--- src/rtl/pipe_ctrl_unit_if.sv ---
// Bus interface for pipe_ctrl_unit: ID-stage inputs, hazard/flush controls
// and the per-stage control outputs. The DUT connects through the slave
// modport; the driving environment uses the master modport.
interface pipe_ctrl_unit_if #(
    parameter int unsigned REG_W = 4,
    parameter int unsigned CNT_W = 16
);
    // ID-stage inputs
    logic [3:0]       opcode;
    logic             id_valid;
    logic [REG_W-1:0] id_rs;
    logic [REG_W-1:0] id_rt;
    logic [REG_W-1:0] id_rd;
    logic             branch_taken;

    // Pipeline control outputs
    logic             stall;
    logic             flush;
    logic             ex_alu_src;
    logic             ex_reg_dst;
    logic             ex_branch;
    logic             mem_read;
    logic             mem_write;
    logic             wb_reg_write;
    logic             wb_mem_to_reg;
    logic [REG_W-1:0] wb_rd;
    logic             illegal;
    logic [CNT_W-1:0] stall_cnt;

    modport master (
        output opcode, id_valid, id_rs, id_rt, id_rd, branch_taken,
        input  stall, flush, ex_alu_src, ex_reg_dst, ex_branch,
        input  mem_read, mem_write, wb_reg_write, wb_mem_to_reg, wb_rd,
        input  illegal, stall_cnt
    );

    modport slave (
        input  opcode, id_valid, id_rs, id_rt, id_rd, branch_taken,
        output stall, flush, ex_alu_src, ex_reg_dst, ex_branch,
        output mem_read, mem_write, wb_reg_write, wb_mem_to_reg, wb_rd,
        output illegal, stall_cnt
    );
endinterface

--- src/rtl/pipe_ctrl_unit.sv ---
// Pipelined control unit for the WISC core: decodes the ID-stage opcode,
// carries the control bundle through ID/EX, EX/MEM and MEM/WB, raises RAW
// stalls, squashes on taken branches and flags illegal opcodes.
// Optional feature macro: FORWARD_EN (load-use-only hazard detection when the
// datapath forwards EX/MEM and MEM/WB results).
module pipe_ctrl_unit #(
    parameter int unsigned REG_W       = 4,
    parameter int unsigned FLUSH_DEPTH = 1,
    parameter int unsigned CNT_W       = 16
) (
    input logic             clk,
    input logic             rst,
    pipe_ctrl_unit_if.slave bus
);

    typedef struct packed {
        logic             alu_src;
        logic             reg_dst;
        logic             branch;
        logic             mem_read;
        logic             mem_write;
        logic             reg_write;
        logic             mem_to_reg;
        logic [REG_W-1:0] rd;
    } ctrl_t;

    localparam logic [1:0] FlushLoad = 2'(FLUSH_DEPTH);

    ctrl_t            dec;
    logic             uses_rs;
    logic             uses_rt;
    logic             id_illegal;

    ctrl_t            id_ex_q, id_ex_d;
    ctrl_t            ex_mem_q;
    ctrl_t            mem_wb_q;

    logic [1:0]       flush_cnt_q, flush_cnt_d;
    logic             flush_int;
    logic             hazard;
    logic             stall_int;
    logic             illegal_q;
    logic [CNT_W-1:0] stall_cnt_q;

    // True when an in-use, non-zero source matches a writing stage's rd.
    function automatic logic src_hit(input logic [REG_W-1:0] src, input logic used,
                                     input ctrl_t st);
        return used && (src != '0) && st.reg_write && (src == st.rd);
    endfunction

    // Opcode decode into the control bundle and source-use flags.
    always_comb begin
        dec        = '0;
        uses_rs    = 1'b0;
        uses_rt    = 1'b0;
        id_illegal = 1'b0;
        if (bus.id_valid) begin
            case (bus.opcode)
                4'b0000, 4'b0001, 4'b0010, 4'b0011, 4'b0111, 4'b1110: begin
                    dec.reg_dst   = 1'b1;
                    dec.reg_write = 1'b1;
                end
                4'b0100, 4'b0101, 4'b0110: begin
                    dec.alu_src   = 1'b1;
                    dec.reg_write = 1'b1;
                end
                4'b1000: begin
                    dec.alu_src    = 1'b1;
                    dec.mem_read   = 1'b1;
                    dec.reg_write  = 1'b1;
                    dec.mem_to_reg = 1'b1;
                end
                4'b1001: begin
                    dec.alu_src   = 1'b1;
                    dec.mem_write = 1'b1;
                end
                4'b1010, 4'b1011: begin
                    dec.reg_dst   = 1'b1;
                    dec.alu_src   = 1'b1;
                    dec.reg_write = 1'b1;
                end
                4'b1100, 4'b1101: begin
                    dec.branch = 1'b1;
                end
                default: begin
                    id_illegal = 1'b1;
                end
            endcase

            // Keep the bundle all-zero for non-writing instructions.
            if (dec.reg_write) begin
                dec.rd = bus.id_rd;
            end

            case (bus.opcode)
                4'b0000, 4'b0001, 4'b0010, 4'b0011, 4'b0111, 4'b1001: uses_rt = 1'b1;
                default:                                              uses_rt = 1'b0;
            endcase

            case (bus.opcode)
                4'b1100, 4'b1110, 4'b1111: uses_rs = 1'b0;
                default:                   uses_rs = 1'b1;
            endcase
        end
    end

    // RAW hazard detection against the older stages.
    always_comb begin
        hazard = 1'b0;
`ifdef FORWARD_EN
        // Only a load in EX cannot be forwarded in time.
        if (id_ex_q.mem_read) begin
            hazard = src_hit(bus.id_rs, uses_rs, id_ex_q) ||
                     src_hit(bus.id_rt, uses_rt, id_ex_q);
        end
`else
        hazard = src_hit(bus.id_rs, uses_rs, id_ex_q)  ||
                 src_hit(bus.id_rt, uses_rt, id_ex_q)  ||
                 src_hit(bus.id_rs, uses_rs, ex_mem_q) ||
                 src_hit(bus.id_rt, uses_rt, ex_mem_q) ||
                 src_hit(bus.id_rs, uses_rs, mem_wb_q) ||
                 src_hit(bus.id_rt, uses_rt, mem_wb_q);
`endif
    end

    // Stall gating: a taken branch or active flush overrides a hazard, since
    // the instruction in ID is being squashed anyway.
    always_comb begin
        flush_int = (flush_cnt_q != 2'd0);
        stall_int = hazard && !bus.branch_taken && !flush_int;
    end

    // Flush counter next state: reload on taken branch, else count down.
    always_comb begin
        flush_cnt_d = flush_cnt_q;
        if (bus.branch_taken) begin
            flush_cnt_d = FlushLoad;
        end else if (flush_cnt_q != 2'd0) begin
            flush_cnt_d = flush_cnt_q - 2'd1;
        end
    end

    // ID/EX next state: bubble on stall or flush.
    always_comb begin
        id_ex_d = dec;
        if (stall_int || flush_int) begin
            id_ex_d = '0;
        end
    end

    // Stage registers; EX/MEM and MEM/WB always advance.
    always_ff @(posedge clk or posedge rst) begin
        if (rst) begin
            id_ex_q  <= '0;
            ex_mem_q <= '0;
            mem_wb_q <= '0;
        end else begin
            id_ex_q  <= id_ex_d;
            ex_mem_q <= id_ex_q;
            mem_wb_q <= ex_mem_q;
        end
    end

    // Flush counter register.
    always_ff @(posedge clk or posedge rst) begin
        if (rst) begin
            flush_cnt_q <= 2'd0;
        end else begin
            flush_cnt_q <= flush_cnt_d;
        end
    end

    // Sticky illegal-opcode flag.
    always_ff @(posedge clk or posedge rst) begin
        if (rst) begin
            illegal_q <= 1'b0;
        end else if (id_illegal) begin
            illegal_q <= 1'b1;
        end
    end

    // Saturating stall-cycle counter.
    always_ff @(posedge clk or posedge rst) begin
        if (rst) begin
            stall_cnt_q <= '0;
        end else if (stall_int && (stall_cnt_q != '1)) begin
            stall_cnt_q <= stall_cnt_q + CNT_W'(1);
        end
    end

    // Drive the bus outputs from the stage registers.
    always_comb begin
        bus.stall         = stall_int;
        bus.flush         = flush_int;
        bus.ex_alu_src    = id_ex_q.alu_src;
        bus.ex_reg_dst    = id_ex_q.reg_dst;
        bus.ex_branch     = id_ex_q.branch;
        bus.mem_read      = ex_mem_q.mem_read;
        bus.mem_write     = ex_mem_q.mem_write;
        bus.wb_reg_write  = mem_wb_q.reg_write;
        bus.wb_mem_to_reg = mem_wb_q.mem_to_reg;
        bus.wb_rd         = mem_wb_q.rd;
        bus.illegal       = illegal_q;
        bus.stall_cnt     = stall_cnt_q;
    end

endmodule

--- src/flat_wrapper.sv ---
// flat-port wrapper written by rule: the top's interface ports become plain ports
module pipe_ctrl_unit_flat 
#(
    parameter int unsigned REG_W       = 4,
    parameter int unsigned FLUSH_DEPTH = 1,
    parameter int unsigned CNT_W       = 16
)
  (clk, rst, bus_opcode, bus_id_valid, bus_id_rs, bus_id_rt, bus_id_rd, bus_branch_taken, bus_stall, bus_flush, bus_ex_alu_src, bus_ex_reg_dst, bus_ex_branch, bus_mem_read, bus_mem_write, bus_wb_reg_write, bus_wb_mem_to_reg, bus_wb_rd, bus_illegal, bus_stall_cnt);
  pipe_ctrl_unit_if #(.REG_W(REG_W), .CNT_W(CNT_W)) bus_i ();
  input logic clk;
  input logic rst;
  input wire logic [$bits(bus_i.opcode)-1:0] bus_opcode;
  input wire logic [$bits(bus_i.id_valid)-1:0] bus_id_valid;
  input wire logic [$bits(bus_i.id_rs)-1:0] bus_id_rs;
  input wire logic [$bits(bus_i.id_rt)-1:0] bus_id_rt;
  input wire logic [$bits(bus_i.id_rd)-1:0] bus_id_rd;
  input wire logic [$bits(bus_i.branch_taken)-1:0] bus_branch_taken;
  output wire logic [$bits(bus_i.stall)-1:0] bus_stall;
  output wire logic [$bits(bus_i.flush)-1:0] bus_flush;
  output wire logic [$bits(bus_i.ex_alu_src)-1:0] bus_ex_alu_src;
  output wire logic [$bits(bus_i.ex_reg_dst)-1:0] bus_ex_reg_dst;
  output wire logic [$bits(bus_i.ex_branch)-1:0] bus_ex_branch;
  output wire logic [$bits(bus_i.mem_read)-1:0] bus_mem_read;
  output wire logic [$bits(bus_i.mem_write)-1:0] bus_mem_write;
  output wire logic [$bits(bus_i.wb_reg_write)-1:0] bus_wb_reg_write;
  output wire logic [$bits(bus_i.wb_mem_to_reg)-1:0] bus_wb_mem_to_reg;
  output wire logic [$bits(bus_i.wb_rd)-1:0] bus_wb_rd;
  output wire logic [$bits(bus_i.illegal)-1:0] bus_illegal;
  output wire logic [$bits(bus_i.stall_cnt)-1:0] bus_stall_cnt;
  assign bus_i.opcode = bus_opcode;
  assign bus_i.id_valid = bus_id_valid;
  assign bus_i.id_rs = bus_id_rs;
  assign bus_i.id_rt = bus_id_rt;
  assign bus_i.id_rd = bus_id_rd;
  assign bus_i.branch_taken = bus_branch_taken;
  assign bus_stall = bus_i.stall;
  assign bus_flush = bus_i.flush;
  assign bus_ex_alu_src = bus_i.ex_alu_src;
  assign bus_ex_reg_dst = bus_i.ex_reg_dst;
  assign bus_ex_branch = bus_i.ex_branch;
  assign bus_mem_read = bus_i.mem_read;
  assign bus_mem_write = bus_i.mem_write;
  assign bus_wb_reg_write = bus_i.wb_reg_write;
  assign bus_wb_mem_to_reg = bus_i.wb_mem_to_reg;
  assign bus_wb_rd = bus_i.wb_rd;
  assign bus_illegal = bus_i.illegal;
  assign bus_stall_cnt = bus_i.stall_cnt;
  pipe_ctrl_unit #(.REG_W(REG_W), .FLUSH_DEPTH(FLUSH_DEPTH), .CNT_W(CNT_W)) u_core (.clk(clk), .rst(rst), .bus(bus_i));
endmodule
--- config.mk ---
export PLATFORM = ihp-sg13g2
export DESIGN_NAME = pipe_ctrl_unit_flat
export DESIGN_NICKNAME = d
export VERILOG_FILES = /design/src/rtl/pipe_ctrl_unit_if.sv /design/src/rtl/pipe_ctrl_unit.sv /design/src/flat_wrapper.sv
export SDC_FILE = /design/constraint.sdc
export NUM_CORES = 1
export LEC_CHECK = 0
export BUFFER_PORTS_ARGS = -buffer_cell sg13g2_buf_2
export CAP_MARGIN = 20
export CORE_MARGIN = 25
export CORE_UTILIZATION = 45
export DETAILED_ROUTE_END_ITERATION = 6
export PLACE_DENSITY = 0.73
export SLEW_MARGIN = 20
export SYNTH_ARGS = -nofsm -noshare
export SYNTH_HDL_FRONTEND = slang
export SYNTH_SLANG_ARGS = --single-unit
--- constraint.sdc ---
create_clock -name clk -period 1.8 [get_ports clk]
set_input_delay 0.45 -clock clk [delete_from_list [all_inputs] [get_ports clk]]
set_output_delay 0.45 -clock clk [all_outputs]
set_load 0.01 [all_outputs]
Yosys cells after proc, flatten, opt, wreduce, memory -nomap -nowiden. Cells that the tools add are included. Widths: inputs -> output; s select.

$add $sub $neg: 2. Equal/unequal tests: 22. Muxes and demuxes: 18. Reductions and logical operators: 37.

Operators with widths (count): $eq 4x4->1 const B (8); $eq 4x4->1 (6); $mux 11 (2); $logic_and 1x1->1 (17); $add 16x1->16 const B (1); $eq 4x3->1 const B (4); $ne 16x16->1 const B (1); $reduce_or 15->1 (1); $mux 1 (13); $reduce_or 12->1 (1); $eq 4x2->1 const B (2); $reduce_bool 4->1 (2); $reduce_or 8->1 (1); $reduce_or 7->1 (1); $logic_or 1x1->1 (6); $reduce_or 6->1 (1); $eq 4x1->1 const B (1); $logic_not 4->1 (1); $mux 2 (2); $mux 4 (1); $reduce_bool 2->1 (2); $reduce_or 3->1 (1); $logic_not 1->1 (2); $reduce_or 2->1 (1); $sub 2x1->2 const B (1).

Register bits after elaboration: 44. Input bits: 20. Output and inout bits: 30. Logic and storage cells: 98.

Longest topological paths before layout.
Depth after elaboration: 16. Depth in mapped cells: 8. Mapped depth without buffers: 7.

Least setup slack after synthesis. OpenSTA, ideal clock, no wires.

Path type: input port to output port. From: input port bus_opcode[2]. To: output port bus_stall. Arrival time: 1.261 ns. Data required time: 1.350 ns. Setup slack: 0.089 ns. Stages on the path: 7. Buffers on the path: 1. Path through: or2_1 -> a221oi_1 -> a22oi_1 -> nor3_1 -> nor3_2 -> buf_8 -> inv_1.

Longest elaborated chain between the ends: 14. Elaborated cells between the ends (all ways): 36. Those cells by class: 8 x eq/ne; 4 x mux; 24 x reduce/logical.

RTL lines: start, declared (line flat_wrapper.sv:12) `input wire logic [$bits(bus_i.opcode)-1:0] bus_opcode;`; $eq 4x1->1 (tied with other cells) (line pipe_ctrl_unit.sv:95) `case (bus.opcode)`; $reduce_or 6->1 or $reduce_or 3->1 (tied branches) (line pipe_ctrl_unit.sv:95, pipe_ctrl_unit.sv:100); $mux 1, on equally long branches (line pipe_ctrl_unit.sv:95, pipe_ctrl_unit.sv:100); $mux 1 (line pipe_ctrl_unit.sv:57) `if (bus.id_valid) begin`; $logic_and 1x1->1 (3 in a row) (line pipe_ctrl_unit.sv:48) `return used && (src != '0) && st.reg_write && (src == st.rd);`; $logic_or 1x1->1 (line pipe_ctrl_unit.sv:117) `hazard = src_hit(bus.id_rs, uses_rs, id_ex_q) ||`; $logic_or 1x1->1 (line pipe_ctrl_unit.sv:118) `src_hit(bus.id_rt, uses_rt, id_ex_q) ||`; $logic_or 1x1->1 (line pipe_ctrl_unit.sv:119) `src_hit(bus.id_rs, uses_rs, ex_mem_q) ||`; $logic_or 1x1->1 (line pipe_ctrl_unit.sv:120) `src_hit(bus.id_rt, uses_rt, ex_mem_q) ||`; $logic_or 1x1->1 * (line pipe_ctrl_unit.sv:121) `src_hit(bus.id_rs, uses_rs, mem_wb_q) ||`; $logic_and 1x1->1 * (2 in a row) (line pipe_ctrl_unit.sv:130) `stall_int = hazard && !bus.branch_taken && !flush_int;`; end, declared (line flat_wrapper.sv:18) `output wire logic [$bits(bus_i.stall)-1:0] bus_stall;`.

Mark *: on every way between the ends. The rest lies on a longest branch, timed or not.

Final worst setup path.
From: input port bus_opcode[3]. To: output port bus_stall.

Same word-level chain as after synthesis.

==> key figures <==
Outcome
  – Status: finished clean

Drt
  – Metal2 WL: 3.78 mm
  – DRT antenna net count: 0
  – Routed len/inst: 25.5 um
  – Drc violations: 0
  – Wire length on Metal4: 17 um
  – Metal3 WL: 3.02 mm
  – DRT Pass-1 Iters: 4
  – Vias/cell: 5.63
  – Vias: 1,503
  – Starting DRC count in detailed routing: 97
  – Final wirelength: 6.82 mm

Global routing
  – First-pass GRT wire length: 10.3 mm
  – Largest net degree at the start of global routing: 9
  – Overflow after GRT: 0
  – Initial antenna violation count: 0
  – Global Route Usage Sum: 4.81%
  – Vias in the first global route: 1,603

Finish
  – Share of cells above drive strength 1: 29.2%
  – Area Growth Syn to Fin: 24.1%
  – Max reg flops: 16
  – Layout Nets: 283
  – Util after Layout: 58.0%
  – # fillers: 421
  – Area of the multi-input gates: 0.00154 mm^2
  – Register area: 0.00206 mm^2
  – Antenna diode count: 0

Clock network
  – Bufs on Longest Clock Path: 2
  – Num Clock Sinks: 42
  – Cts bufs inserted: 9
  – Clock H-tree levels: 3
  – Skew-Pair Late Insertion Delay: 0.24 ns
  – Root Buffer: buf_4
  – TritonCTS clock tree: done
  – Clock transition at path regs: 0.04 ns
  – Hold buffer count at CTS: 0

Setup path
  – Worst R2R End: u_core.bus.stall_cnt[7]
  – Largest fanout on the critical path: 3
  – Critical Path Start Type: input pin
  – Reg2Reg Depth: 8
  – Reg2reg start: u_core.bus.stall_cnt[1]
  – Worst Path Required: 1.35 ns
  – Critical path endpoint category: output port
  – Reg-to-reg slack, setup: 0.24 ns
  – Worst EP arrival: 1.31 ns
  – Critical path type: input pin to output port

Die
  – Die X: 140 um
  – Starting Density: 46.7%
  – Die Y: 140 um
  – Tap cells: 0
  – Die ar.: 0.0195 mm^2
  – I/O pin count: 50
  – Core Box Area: 0.00772 mm^2
  – Core Rows: 23

Logic synthesis
  – Post-synthesis compound-gate area fraction: 3.97%
  – Distinct cells, synth: 29
  – Synth warnings: 1
  – Mapped Avg Cell Area: 19.5 um^2
  – Most frequent cell after synthesis: dfrbpq_1
  – Syn Nets: 205
  – Cell taking the most area after synthesis: dfrbpq_1
  – Largest family of logic cells by synthesized area: simple AND/OR/NAND/NOR gates
  – Sequential-to-total area share from yosys stat: 57.0%
  – Mux share of post-synthesis cell area: 0.503%
  – Top-area cell type share of the netlist area: 57.0%
  – Synth Instances: 185
  – Top FF cell, synth: dfrbpq_1
  – Post-synthesis cell area: 0.00361 mm^2
  – Post-synthesis xor/xnor area fraction: 15.7%
  – Ranking of synthesized cells by area: dfrbpq_1 (57%), xor2_1 (14%), nor2_1 (3.0%), nor4_1 (2.7%), and2_1 (2.3%)
  – Post-synth top cells: dfrbpq_1 (42), xor2_1 (36), nor2_1 (15)
  – Fraction of the mapped netlist area in simple logic gates: 20.4%
  – #FFs+latches synth: 42

Worst hold path
  – WHS Endpoint: u_core.bus.mem_read
  – Worst hold path depth: 0
  – Hold Path Origin: u_core.id_ex_q[7]
  – Worst hold path type: flop to flop

Run
  – Max-capacitance violation count: 0

Placed design
  – GPL Wtd Cong: 0.536
  – Port bufs: 49
  – Detailed placement HPWL: 5.31 mm

Pwr
  – Pwr/cell area: 413 mW/mm^2
  – Total Power: 0.00185 W
  – Peak VDD IR: 0.00308 V
  – Leak Pwr: 226 nW

STA
  – Final Hold Fails: 0
  – Slew Limit Fails: 0
  – RSZ-0062 raised after global routing: true
  – Final worst-path cycle share: 97.7%
  – Max-fanout violation count: 0
  – Fin crit period: 1.76 ns
  – Relative slew slack: 88.4%
  – Pin slew with the least headroom to its limit: 0.292 ns
  – Setup Skew: 0.00685 ns
  – Final setup fails: 0
  – Max Clk Rate: 569 MHz
[cells by family (layout without fill, tap and decap cells)]
kind of cell	after synthesis	in the layout
AND/OR/NAND/NOR	79	79
flip-flops	42	42
XOR/XNOR	39	39
AO/OA/AOI/OAI	13	13
buffers and inverters	11	93
multiplexers	1	1
[per-stage QoR]
step / hold WS [ns] / setup WS (ns) / TNS, ns / instance area (um^2) / std cells
floorplan: 0.184 / 0.0889 / 0 / 3610 / 185
global placement: 0.184 / -0.0361 / -0.259 / 4140 / 249
detailed placement: 0.185 / -0.0439 / -0.331 / 4140 / 249
CTS: 0.195 / 0.0219 / 0 / 4330 / 265
global route: 0.197 / -0.0250 / -0.0250 / 4480 / 267
finish: 0.194 / 0.0421 / 0 / 4480 / 267
[how the worst max path moves through the flow]
stage / from / to / slack (ns) / cells after the start
floorplan: bus_opcode[2] / bus_stall / 0.09 / 7
global placement: bus_opcode[2] / u_core.bus.stall_cnt[3] / -0.04 / 10
detailed placement: bus_opcode[2] / u_core.bus.stall_cnt[2] / -0.04 / 10
CTS: bus_id_rt[1] / bus_stall / 0.02 / 8
global route: bus_opcode[3] / bus_stall / -0.02 / 9
finish: bus_opcode[3] / bus_stall / 0.04 / 9
[placed cells by master, fill, tap and decap left out, drive strengths merged]
| master | n |
|---|---|
| a21o | 1 |
| a21oi | 3 |
| a221oi | 2 |
| a22oi | 3 |
| and2 | 10 |
| and4 | 3 |
| buf | 79 |
| dfrbpq | 42 |
| inv | 14 |
| mux2 | 1 |
| nand2 | 10 |
| nand2b | 7 |
| nand3 | 7 |
| nand3b | 1 |
| nand4 | 5 |
| nor2 | 17 |
| nor3 | 7 |
| nor4 | 9 |
| o21ai | 4 |
| or2 | 2 |
| or4 | 1 |
| xnor2 | 3 |
| xor2 | 36 |
[layout make-up]
| type | instances | area share [%] |
|---|---|---|
| Inverter | 8 | 0.972 |
| Clock buffer | 9 | 2.92 |
| Timing Repair Buffer | 70 | 15.0 |
| Multi-Input combinational cell | 132 | 34.5 |
| Sequential cell | 42 | 45.9 |
| Clock inverter | 6 | 0.729 |
[routing by layer]
layer | GRT usage, % | up-vias | share of wire [%]
Metal1 | - | 827 | -
Metal2 | 11.8 | 670 | 55
Metal4 | 0 | 0 | 0.25
Metal3 | 7.83 | 6 | 44
Metal5 | 0 | - | 0
[report_power, final]
part           internal [W]  switching, W  total [W]
registers           0.00129     0.0000153    0.00130
logic             0.0000649     0.0000691   0.000134
clock network      0.000194      0.000216   0.000410
total               0.00155      0.000300    0.00185
[timing repair]
action                                  CTS  global route
endpoints found under the setup margin    1             1
pin swaps                                 1             8
gates cloned                              0             0
setup buffers                             1             2
gates resized for setup                   2            14
[worst max-delay path, cell delays in order]
cell and delay (ns):
buf_16 0.06, or2_1 0.11, a221oi_1 0.16, buf_2 0.13
a22oi_1 0.09, nor3_2 0.13, nor3_2 0.06, inv_1 0.03
buf_2 0.09
Note: power is estimated with default switching activity, not from simulation.
